==> src/rtl/cpu_io_pkg.sv <==
// Shared definitions for the memory-game CPU I/O port.
//   NumBtn   : number of push buttons
//   LfsrSeed : LFSR reset value
//   LfsrTaps : feedback tap mask (bits 7,5,4,3)
//   key_state_e : key handshake states
package cpu_io_pkg;

  localparam int unsigned NumBtn   = 4;
  localparam logic [7:0]  LfsrSeed = 8'h01;
  localparam logic [7:0]  LfsrTaps = 8'hB8;

  typedef enum logic [1:0] {
    StIdle,
    StFull,
    StAck
  } key_state_e;

  // Fibonacci shift-left step: feedback is the parity of the tapped bits.
  function automatic logic [7:0] lfsr_next(input logic [7:0] q);
    return {q[6:0], ^(q & LfsrTaps)};
  endfunction

endpackage

==> src/rtl/io_debounce.sv <==
// One push-button channel: 2-flop synchronizer, debouncer and press-event pulse.
//   clk, reset : clock, asynchronous active-high reset
//   btn_i      : raw button, asynchronous to clk
//   press_o    : one-cycle pulse on a debounced 0->1 transition
module io_debounce #(
  parameter int unsigned DEBOUNCE_CYCLES = 16
) (
  input  logic clk,
  input  logic reset,
  input  logic btn_i,
  output logic press_o
);

  localparam int unsigned CntW = $clog2(DEBOUNCE_CYCLES + 1);

  logic            sync1_q, sync2_q;
  logic            stable_q, stable_d, stable_prev_q;
  logic            press_q;
  logic [CntW-1:0] cnt_q, cnt_d;

  // Counter only runs while the synchronized input disagrees with the
  // stable level; the level flips on the DEBOUNCE_CYCLES-th such cycle.
  always_comb begin
    stable_d = stable_q;
    cnt_d    = '0;
    if (sync2_q != stable_q) begin
      if (cnt_q == CntW'(DEBOUNCE_CYCLES - 1)) begin
        stable_d = ~stable_q;
      end else begin
        cnt_d = cnt_q + 1'b1;
      end
    end
  end

  always_ff @(posedge clk or posedge reset) begin
    if (reset) begin
      sync1_q       <= 1'b0;
      sync2_q       <= 1'b0;
      stable_q      <= 1'b0;
      stable_prev_q <= 1'b0;
      cnt_q         <= '0;
      press_q       <= 1'b0;
    end else begin
      sync1_q       <= btn_i;
      sync2_q       <= sync1_q;
      stable_q      <= stable_d;
      cnt_q         <= cnt_d;
      stable_prev_q <= stable_q;
      press_q       <= stable_q & ~stable_prev_q;
    end
  end

  assign press_o = press_q;

endmodule

==> src/rtl/cpu_io_port.sv <==
// CPU-side peripheral for the memory game.
//   clk, reset : clock, asynchronous active-high reset
//   btn        : raw push buttons (4)
//   sal1       : LED pattern          -> leds (registered)
//   sal2[0]    : key acknowledge
//   sal3       : [7] timer arm (rising edge), [6:0] tick count
//   sal4       : reserved
//   ent1       : {6'b0, key index}
//   ent2       : [7] key valid
//   ent3       : [7] timer expired
//   ent4       : LFSR state
// Configuration: define CPU_IO_LFSR_EN to build the LFSR; otherwise ent4 = 8'h00.
module cpu_io_port
  import cpu_io_pkg::*;
#(
  parameter int unsigned DEBOUNCE_CYCLES = 16,
  parameter int unsigned TICK_DIV        = 1000
) (
  input  logic       clk,
  input  logic       reset,
  input  logic [3:0] btn,
  input  logic [7:0] sal1,
  input  logic [7:0] sal2,
  input  logic [7:0] sal3,
  input  logic [7:0] sal4,
  output logic [7:0] ent1,
  output logic [7:0] ent2,
  output logic [7:0] ent3,
  output logic [7:0] ent4,
  output logic [7:0] leds
);

  localparam int unsigned DivW = (TICK_DIV > 1) ? $clog2(TICK_DIV) : 1;

  logic unused_inputs;
  assign unused_inputs = ^{sal4, sal2[7:1]};

  // Buttons
  logic [NumBtn-1:0] press;

  for (genvar g = 0; g < NumBtn; g++) begin : g_btn
    io_debounce #(
      .DEBOUNCE_CYCLES(DEBOUNCE_CYCLES)
    ) u_debounce (
      .clk    (clk),
      .reset  (reset),
      .btn_i  (btn[g]),
      .press_o(press[g])
    );
  end

  // Key handshake
  key_state_e state_q, state_d;
  logic [1:0] code_q, code_d;
  logic [1:0] pick;

  always_comb begin
    pick = '0;
    for (int i = NumBtn - 1; i >= 0; i--) begin
      if (press[i]) pick = 2'(i);
    end
  end

  always_comb begin
    state_d = state_q;
    code_d  = code_q;
    unique case (state_q)
      StIdle: begin
        if (|press) begin
          state_d = StFull;
          code_d  = pick;
        end
      end
      StFull:  if (sal2[0])  state_d = StAck;
      StAck:   if (!sal2[0]) state_d = StIdle;
      default: state_d = StIdle;
    endcase
  end

  always_ff @(posedge clk or posedge reset) begin
    if (reset) begin
      state_q <= StIdle;
      code_q  <= '0;
    end else begin
      state_q <= state_d;
      code_q  <= code_d;
    end
  end

  // Countdown timer
  logic            arm_prev_q, arm_edge;
  logic            run_q, run_d;
  logic            exp_q, exp_d;
  logic [6:0]      cnt_q, cnt_d;
  logic [DivW-1:0] div_q, div_d;

  assign arm_edge = sal3[7] & ~arm_prev_q;

  // run_q marks an armed timer whose expiry has not yet been flagged; the
  // flag is raised one cycle after cnt reaches 0, which also covers a load of 0.
  always_comb begin
    run_d = run_q;
    exp_d = exp_q;
    cnt_d = cnt_q;
    div_d = div_q;
    if (arm_edge) begin
      cnt_d = sal3[6:0];
      div_d = '0;
      exp_d = 1'b0;
      run_d = 1'b1;
    end else if (run_q) begin
      if (cnt_q == 7'd0) begin
        exp_d = 1'b1;
        run_d = 1'b0;
      end else if (div_q == DivW'(TICK_DIV - 1)) begin
        div_d = '0;
        cnt_d = cnt_q - 7'd1;
      end else begin
        div_d = div_q + 1'b1;
      end
    end
  end

  always_ff @(posedge clk or posedge reset) begin
    if (reset) begin
      arm_prev_q <= 1'b0;
      run_q      <= 1'b0;
      exp_q      <= 1'b0;
      cnt_q      <= '0;
      div_q      <= '0;
    end else begin
      arm_prev_q <= sal3[7];
      run_q      <= run_d;
      exp_q      <= exp_d;
      cnt_q      <= cnt_d;
      div_q      <= div_d;
    end
  end

  // LEDs
  logic [7:0] leds_q;

  always_ff @(posedge clk or posedge reset) begin
    if (reset) leds_q <= '0;
    else       leds_q <= sal1;
  end

  // Pseudo-random byte
`ifdef CPU_IO_LFSR_EN
  logic [7:0] lfsr_q;

  always_ff @(posedge clk or posedge reset) begin
    if (reset) lfsr_q <= LfsrSeed;
    else       lfsr_q <= lfsr_next(lfsr_q);
  end

  assign ent4 = lfsr_q;
`else
  assign ent4 = 8'h00;
`endif

  assign ent1 = {6'b0, code_q};
  assign ent2 = {(state_q == StFull), 7'b0};
  assign ent3 = {exp_q, 7'b0};
  assign leds = leds_q;

endmodule

==> config.mk <==
export PLATFORM = asap7
export DESIGN_NAME = cpu_io_port
export DESIGN_NICKNAME = d
export VERILOG_FILES = /design/src/rtl/cpu_io_pkg.sv /design/src/rtl/io_debounce.sv /design/src/rtl/cpu_io_port.sv
export SDC_FILE = /design/constraint.sdc
export NUM_CORES = 1
export LEC_CHECK = 0
export ABC_CLOCK_PERIOD_IN_PS = 410
export BUFFER_PORTS_ARGS = -buffer_cell BUFx4_ASAP7_75t_R
export CAP_MARGIN = 30
export CORE_UTILIZATION = 60
export CORNER = BC
export DETAILED_ROUTE_END_ITERATION = 6
export PLACE_DENSITY = 0.87
export SLEW_MARGIN = 15
export SYNTH_ARGS = -nofsm -noshare
export SYNTH_HDL_FRONTEND = slang
export SYNTH_HIERARCHICAL = 1
export SYNTH_MINIMUM_KEEP_SIZE = 0
export SYNTH_SLANG_ARGS = --single-unit
==> constraint.sdc <==
# times in ps, capacitances in fF
create_clock -name clk -period 410 [get_ports clk]
set_input_delay 41 -clock clk [delete_from_list [all_inputs] [get_ports clk]]
set_output_delay 41 -clock clk [all_outputs]
set_load 1 [all_outputs]
### After elaboration in Yosys (flattened, before gate mapping)

Index checks and enable logic that the tools add are counted.

* multiplexer cells: 30
* reductions and logical operators: 15
* bitwise operators: 14
* add/subtract/negate cells: 6
* eq/ne operators: 15

Operators by type and width (count)
* $mux 10: 4
* $mux 5: 8
* $mux 7: 4
* $add 5x1->5 const B: 4
* $eq 5x4->1 const B: 4
* $mux 2: 7
* $reduce_and 2->1: 7
* $add 10x1->10 const B: 1
* $eq 10x10->1 const B: 1
* $not 1->1: 9
* $ne 2x2->1 const B: 4
* $logic_not 7->1: 1
* $sub 7x1->7 const B: 1
* $mux 1: 6
* $pmux 2 s3: 1
* $reduce_and 3->1: 2
* $reduce_bool 2->1: 3
* $and 1x1->1: 5
* $ne 1x1->1: 4
* $reduce_or 4->1: 1
* $eq 2x1->1 const B: 1
* $eq 2x2->1 const B: 1
* $logic_not 2->1: 1

* flip-flop bits (word level): 72
* output and inout bits: 40
* input port bits: 38

### Longest topological paths before layout

Gate-level depths: netlist of run 1.

* depth in word-level cells: 5
* mapped depth: 6

### Modules after synthesis

The synthesis of run 1 kept the hierarchy.

By module, submodules not included
* cpu_io_port: instances 1, cells an instance 194, area an instance 25.748 µm²
* io_debounce: instances 4, cells an instance 31, area an instance 5.642 µm²

### Worst setup path before layout of run 1

No wires, ideal clock.

* kind: flip-flop to flip-flop
* from: register div_q[1]
* to: register div_q[9]
* setup slack: 216.6 ps
* path buffers: 0
* cell stages (with the launch flop): 6
* period minus slack after synthesis: 193.4 ps
* data arrival time: 178.8 ps
* path through: DFFASRHQNx1 OR5x1 OR3x1 NOR2x1 AND5x1 AO21x2

* cells in the longest elaborated chain, start to end: 5
* elaborated cells between the ends (all ways): 6
* those cells by class: 1 x add/sub; 1 x eq/ne; 4 x mux

Ends and longest elaborated chain
* start, declared: RTL line cpu_io_port.sv:95 `logic [DivW-1:0] div_q, div_d;`
* start signal, assigned: RTL line cpu_io_port.sv:136 `div_q <= div_d;`
* $add 10x1->10 or $eq 10x10->1 (tied branches): RTL line cpu_io_port.sv:119, cpu_io_port.sv:115
* $mux 10 *: RTL line cpu_io_port.sv:115 `end else if (div_q == DivW'(TICK_DIV - 1)) begin`
* $mux 10 *: RTL line cpu_io_port.sv:112 `if (cnt_q == 7'd0) begin`
* $mux 10 *: RTL line cpu_io_port.sv:111 `end else if (run_q) begin`
* $mux 10 *: RTL line cpu_io_port.sv:106 `if (arm_edge) begin`

Mark *: on every way between the ends. The rest lies on a longest branch, timed or not. The select of a mux whose other input is x is not followed.
A chain may end at the register's enable or synchronous reset.

### Worst setup path in the final report of run 1

* from: register div_q[0]
* to: register div_q[9]

Same word-level chain as after synthesis.

==> results of run 1 <==
worst paths after layout:
path	slack (ps)	depth (start not counted)	end
setup reg to reg	196	5	div_q[9]$_DFFE_PP0P_
hold / removal	9	2	g_btn[0].u_debounce/sync1_q$_DFF_PP0_
max in group asynchronous	322	3	leds[6]$_DFF_PP0_
hold reg to reg	29	1	g_btn[3].u_debounce/sync2_q$_DFF_PP0_
min in group asynchronous	13	2	g_btn[2].u_debounce/cnt_q[2]$_DFF_PP0_
setup / recovery	196	5	div_q[9]$_DFFE_PP0P_
power by group through the flow:
stage | clock network, W | logic, W | registers [W]
final | 0.000180 | 0.000152 | 0.000268
after global routing | 0.000189 | 0.000159 | 0.000270
after CTS | 0.000181 | 0.000150 | 0.000267
after detailed placement | 0 | 0.000147 | 0.000273
after global placement | 0 | 0.000144 | 0.000272
after floorplan | 0 | 0.000138 | 0.000265
cells by family after synthesis:
logic type | after synthesis
simple gates | 86
compound gates | 61
buf+inv | 85
xor+xnor | 8
other cells | 6
flops | 72
registers in the layout, summed over array words and instances, names as in the netlist, 2 cells and up:
name and cells:
g_btn.u_debounce/stable_q 4, g_btn.u_debounce/cnt_q 20, g_btn.u_debounce/sync2_q 4, g_btn.u_debounce/sync1_q 4, code_q 2, leds 8, div_q 10, g_btn.u_debounce/stable_prev_q 4
cnt_q 7, state_q 2, g_btn.u_debounce/press_o 4
stage by stage:
| stage | std cells | power [W] | instance area, um2 | hold slack (ps) | setup WS (ps) |
|---|---|---|---|---|---|
| floorplan | 412 | 0.000403 | 52.4 | 30.8 | 217 |
| global placement | 477 | 0.000417 | 55.3 | 31.2 | 205 |
| detailed placement | 477 | 0.000420 | 55.3 | 31.5 | 201 |
| CTS | 506 | 0.000599 | 57.9 | 7.31 | 196 |
| global route | 507 | 0.000619 | 58.1 | 4.57 | 191 |
| finish | 507 | 0.000600 | 58.1 | 8.97 | 196 |
synthesized netlist by cell type:
| cell | instances | area share |
|---|---|---|
| AO32x1 | 10 | 0.024 |
| NOR2x1 | 9 | 0.016 |
| AND2x2 | 18 | 0.033 |
| OA211x2 | 6 | 0.014 |
| AND4x1 | 2 | 0.0042 |
| OAI21x1 | 7 | 0.017 |
| XOR2x2 | 8 | 0.027 |
| AND5x1 | 1 | 0.0024 |
| DFFASRHQNx1 | 72 | 0.56 |
| OA21x2 | 7 | 0.015 |
| AND4x2 | 1 | 0.0024 |
| NAND2x1 | 11 | 0.020 |
| NOR3x1 | 1 | 0.0033 |
| BUFx6f | 1 | 0.0030 |
| OR3x4 | 4 | 0.011 |
| INVx6 | 1 | 0.0024 |
| OR4x1 | 7 | 0.015 |
| OR2x2 | 2 | 0.0036 |
| TIEHIx1 | 5 | 0.0045 |
| TIELOx1 | 1 | 0.00091 |
| AOI21x1 | 8 | 0.019 |
| AO22x1 | 2 | 0.0054 |
| BUFx2 | 32 | 0.048 |
| AND2x4 | 1 | 0.0030 |
| OR3x1 | 5 | 0.0091 |
| AO21x2 | 1 | 0.0021 |
| INVx1 | 51 | 0.046 |
| OR5x1 | 2 | 0.0048 |
| OA31x2 | 1 | 0.0045 |
| AO21x1 | 19 | 0.034 |
| AND3x1 | 22 | 0.040 |
final cells by class:
| cell class | instances | area, um2 | area share |
|---|---|---|---|
| repair buffers | 48 | 4.62 | 0.0795 |
| multi-input cells | 155 | 15.9 | 0.274 |
| clock inverters | 1 | 0.0729 | 0.00125 |
| inverters | 52 | 2.35 | 0.0404 |
| clock buffers | 15 | 1.62 | 0.0278 |
| flip-flops and latches | 72 | 27.3 | 0.470 |
| well taps | 64 | 1.87 | 0.0321 |
| tie cells | 100 | 4.37 | 0.0752 |
metal layers:
| metal | track usage | part of all wire |
|---|---|---|
| M2 | 0.176 | 0.35 |
| M3 | 0.164 | 0.51 |
| M4 | 0.0284 | 0.094 |
| M5 | 0.0322 | 0.050 |
| M6 | 0 | 0 |
| M7 | 0 | 0 |
==> run metrics, run 1 <==
Rows=32; syn avg cell area=between 0.15 and 0.2 um2; Clock Power Share=0.300; Post-Syn Area=48.3 um2; endpoint class of the critical path=flip-flop; kind of critical path=reg2reg; Comb power frac=0.254; Netlist cell types=31; Sequential Power Share=0.446; maxcap violations=0; relative slew slack=0.683; delay-heaviest family, CP=simple AND/OR/NAND/NOR gates; worst flop-to-flop path startpoint=div_q[0]$_DFFE_PP0P_; max incr delay on CP=about 64 ps; M4 wire len=between 70 and 80 um; post-synthesis adder-cell area fraction=0; clock skew after layout=approximately 3.8 ps; setup tns final=0 ps; Leak Pwr=~26 nW; cts bufs inserted=9; Max IR drop VDD=2.89 mV; Cell Pwr Density=just over 10000 nW/um2; post-CTS sizing=0; vias in the first global route=2968; ratio of cells with drive above 1 in the final layout=0.257; Clock transition at path regs=about 25 ps; Hold Crit Start=btn[0]; NumNets Final=approximately 480; FMAX=4660 MHz; Ys Warns=36; Worst Max-Slew Pin Slew=roughly 100 ps; Final ANT Viol Nets=0; largest family of logic cells by synthesized area=simple AND/OR/NAND/NOR gates; Syn Inst Count=roughly 320; Die Wd=about 11 um; Die ar.=between 100 and 150 um2; All-Layer GR Usage=0.0816; Switching Share=0.338; port bufs=34; flops & latches, synth=72; Worst Setup SP=div_q[0]$_DFFE_PP0P_; CP startpoint kind=flip-flop; Starting Density=0.628; status=finished clean; hold_buf cts=13; crit path DAT=around 250 ps; area grow syn2layout=20.3%; gpl congestion=about 0.54; Crit Path Max Fanout=7; HP Class=in2reg; Buf/Inv on CP=0; CTS tree=done; Root Driver=BUFx2; M3 WL=388 um; Critical Path, Cell by Cell=OR5x1, OR3x1, NOR2x1, AND5x1, AO21x2; Internal=0.000397 W; largest net degree at the start of global routing=33; Overflow after GRT=0; routed len/inst=around 1.5 um; simple-gate share of the synthesized area=0.167; number of setup violations in the final report=0; core area=between 70 and 80 um2; post-CTS setup buffers=0; final hold vios=0; WL M2=roughly 260 um; clock sink total=between 70 and 80; commonest cells after routing, fill and taps aside=DFFASRHQNx1, TIEHIx1, INVx1, BUFx4, TIELOx1; XOR/XNOR Fraction of Synth Area=0.0266; net switching power=just over 0.0002 W; first-pass GRT wire length=between 1000 and 1500 um; CTS Buffer Depth=2; DRT Wirelength=~770 um; Die H=11.0 um; DP Wirelength=565 um; Worst-Skew Late Latency=45 ps; Tcrit/Tclk final=0.523; vias per cell=slightly above 6; post-layout util=0.755; complex-gate fraction of the synthesized area=0.136; Slew Limit Fails=0; htree depth=3; I/O pin cnt=about 80; unrepaired setup endpoints after global routing=no; n_diodes=0; Fill cells=between 300 and 400; CP required=~440 ps; post-synthesis sequential area ratio=0.565; crit path max-delay cell type=DFFASRHQNx1; DR iter-0 viols=48; min cycle time layout=about 210 ps; DR pass1 iterations=3; vias=~3.1k; drt drc=0
(Power assumes the default switching activity.)
==> inputs of run 2 (changes only) <==
- ABC_AREA: default -> 1
- ABC_CLOCK_PERIOD_IN_PS: 410 -> 224
- CORE_UTILIZATION: 60 -> 56
- PLACE_DENSITY: 0.87 -> 0.81
- clock period: 410 -> 224 ps (I/O delays scaled with it)
==> run 2 against run 1 <==
Net effect:
- area after synthesis increased by 9.1%
- non-clock buffer count is 38 higher
- largest cell class unchanged
- worst setup slack worse by 180 ps
- combinational power grew to 2.7 times the previous value
- clock power rose by 62%
==> run metrics, run 2 <==
status=finished clean; Max IR drop VDD=between 6 and 7 mV; Die ar.=approximately 140 um2; clock sink total=just over 70; vias per cell=roughly 5.5; Buf/Inv on CP=1; I/O pin cnt=78; most numerous cell in the Yosys netlist=DFFASRHQNx1; most used flip-flop cell after synthesis=DFFASRHQNx1; Clock transition at path regs=~33 ps; Tcrit/Tclk final=0.928; Root Driver=BUFx2; ratio of cells with drive above 1 in the final layout=0.308; complex-gate fraction of the synthesized area=0.123; core area=91.3 um2; Rows=35; flops & latches, synth=72; Hold EP=cnt_q[2]$_DFFE_PP0P_; Overflow after GRT=0; Die H=around 12 um; Biggest register=g_btn.u_debounce/cnt_q; first-pass GRT wire length=~1400 um; htree depth=3; gpl congestion=about 0.53; Crit Path Max Fanout=7; number of flip-flops in the largest register=20; clock skew after layout=between 5 and 6 ps; reg2reg end=cnt_q[6]$_DFFE_PP0P_; routed len/inst=around 1.3 um; share of the synthesized area in the top cell type=0.518; CTS tree=done; most used cell, CP=NAND2x2; FFs w/ async S/R, synth=1.00; area grow syn2layout=24.4%; relative slew slack=0.765; Die Wd=between 10 and 15 um; Syn Inst Count=around 370; DR pass1 iterations=4; DP Wirelength=593 um; CTS Buffer Depth=2; total power=~0.0012 W; All-Layer GR Usage=0.0763; Critical Path, Cell by Cell=NAND2x2, NOR2x2, NAND2x2, NAND2x1, INVx2, AOI21x1, OAI21x1; final hold vios=0; FMAX=around 4800 MHz; synth top area cells=DFFASRHQNx1, NAND2x1, OAI21x1, INVx1, NOR2x1; unrepaired setup endpoints after global routing=no; post-synthesis adder-cell area fraction=0; R2R setup slack=approximately 16 ps; XOR/XNOR Fraction of Synth Area=0.0274; CP startpoint kind=flip-flop; max incr delay on CP=slightly above 60 ps; maxcap violations=0; commonest cells in the netlist=DFFASRHQNx1, INVx1, NAND2x1; Cell Pwr Density=17700 nW/um2; DRT Wirelength=805 um; vias=between 3k and 4k; Starting Density=0.577; Post-Syn Area=52.7 um2; min cycle time layout=between 200 and 250 ps; area leader, netlist=DFFASRHQNx1; vias in the first global route=3220; worst flop-to-flop path startpoint=cnt_q[1]$_DFFE_PP0P_; crit path max-delay cell type=DFFASRHQNx1; NumNets Final=563; number of setup violations in the final report=0; setup tns final=0 ps; Leak Pwr=between 20 and 30 nW; Worst Max-Slew Pin Slew=about 75 ps; Hold Crit Start=sal3[2]; Ys Warns=36; largest family of logic cells by synthesized area=simple AND/OR/NAND/NOR gates; kind of critical path=reg2reg; n_diodes=0; Worst-Skew Late Latency=a little under 50 ps; simple-gate share of the synthesized area=0.221; delay-heaviest family, CP=simple AND/OR/NAND/NOR gates; endpoint class of the critical path=flip-flop; Netlist cell types=22; R2R depth=7; hold path depth=4; crit path DAT=approximately 240 ps; port bufs=34; Slew Limit Fails=0; cts bufs inserted=9; post-synthesis sequential area ratio=0.518; largest net degree at the start of global routing=33; drt drc=0; HP Class=in2reg; CP required=between 200 and 300 ps; commonest cells after routing, fill and taps aside=DFFASRHQNx1, TIEHIx1, INVx1, BUFx2, NAND2x1; Final ANT Viol Nets=0; syn avg cell area=about 0.14 um2; DR iter-0 viols=between 100 and 150
[run 2: cell types whose count changed after synthesis, moves of 6 or more]
cell,delta
AND3x2,+12
AND3x1,-16
OA211x2,-6
NOR2x1,+18
NAND2x2,+6
NAND3x1,+7
AO32x1,-10
AO21x1,-11
NAND2x1,+28
OR4x1,-6
OAI21x1,+20
INVx1,+17
[run 2: worst max-delay path by stage]
stage                                    start                   end  slack, ps  depth (start not counted)
after global routing      cnt_q[1]$_DFFE_PP0P_  cnt_q[6]$_DFFE_PP0P_          8                          7
after floorplan           cnt_q[0]$_DFFE_PP0P_  cnt_q[0]$_DFFE_PP0P_         37                          7
after detailed placement  cnt_q[0]$_DFFE_PP0P_  cnt_q[6]$_DFFE_PP0P_         24                          7
after CTS                 cnt_q[1]$_DFFE_PP0P_  cnt_q[6]$_DFFE_PP0P_         16                          7
final                     cnt_q[1]$_DFFE_PP0P_  cnt_q[6]$_DFFE_PP0P_         16                          7
after global placement    cnt_q[0]$_DFFE_PP0P_  cnt_q[6]$_DFFE_PP0P_         27                          7
[run 2: worst min-delay path, stage by stage]
cell and delay, ps:
BUFx4 16, NAND2x1 8, OA21x2 14, OAI21x1 6
[run 2: cells by family after synthesis]
| kind of cell | count (synthesis) |
|---|---|
| xor+xnor | 9 |
| flops | 72 |
| simple gates | 118 |
| buf+inv | 103 |
| compound gates | 59 |
| other cells | 6 |
[run 2: area by class of cell]
cell class / count / area, um2
Fill cell: 454 / 25.8
Tap cell: 70 / 2.04
Multi-Input combinational cell: 186 / 19.6
Inverter: 70 / 3.09
Timing Repair Buffer: 86 / 7.33
Clock inverter: 7 / 1.18
Clock buffer: 9 / 0.656
Tie cell: 100 / 4.37
Sequential cell: 72 / 27.3
[run 2: power breakdown]
group / internal [W] / total, W / switching, W
Combinational: 0.000180 / 0.000407 / 0.000227
Sequential: 0.000406 / 0.000461 / 0.0000550
Clock: 0.0000841 / 0.000292 / 0.000208
Total: 0.000670 / 0.00116 / 0.000490
[run 2: layer usage]
metal  GRT usage  routed length (um)  up-vias
M1             -                   -     1298
M2         0.155                 270     1802
M3         0.163                 434      147
M4        0.0247                  61       40
M5        0.0316                  38        0
M6             0                   0        0
M7             0                   0        -
[run 2: stage by stage]
stage	setup slack [ps]	util	std cells	instance area [um2]	hold slack, ps
after CTS	16.3	0.715	596	65.3	0.0399
after detailed placement	23.8	0.660	537	60.3	28.7
after global routing	8.18	0.718	600	65.6	0.812
after floorplan	37.2	-	461	56.8	12.4
after global placement	27.1	0.660	537	60.3	28.7
final	16.1	0.718	600	65.6	4.76
[run 2: what timing repair did]
| action | CTS | global route |
|---|---|---|
| setup buffers | 0 | 0 |
| resized for setup | 0 | 0 |
| hold endpoints to repair | 56 | 7 |
| hold buffers | 43 | 4 |
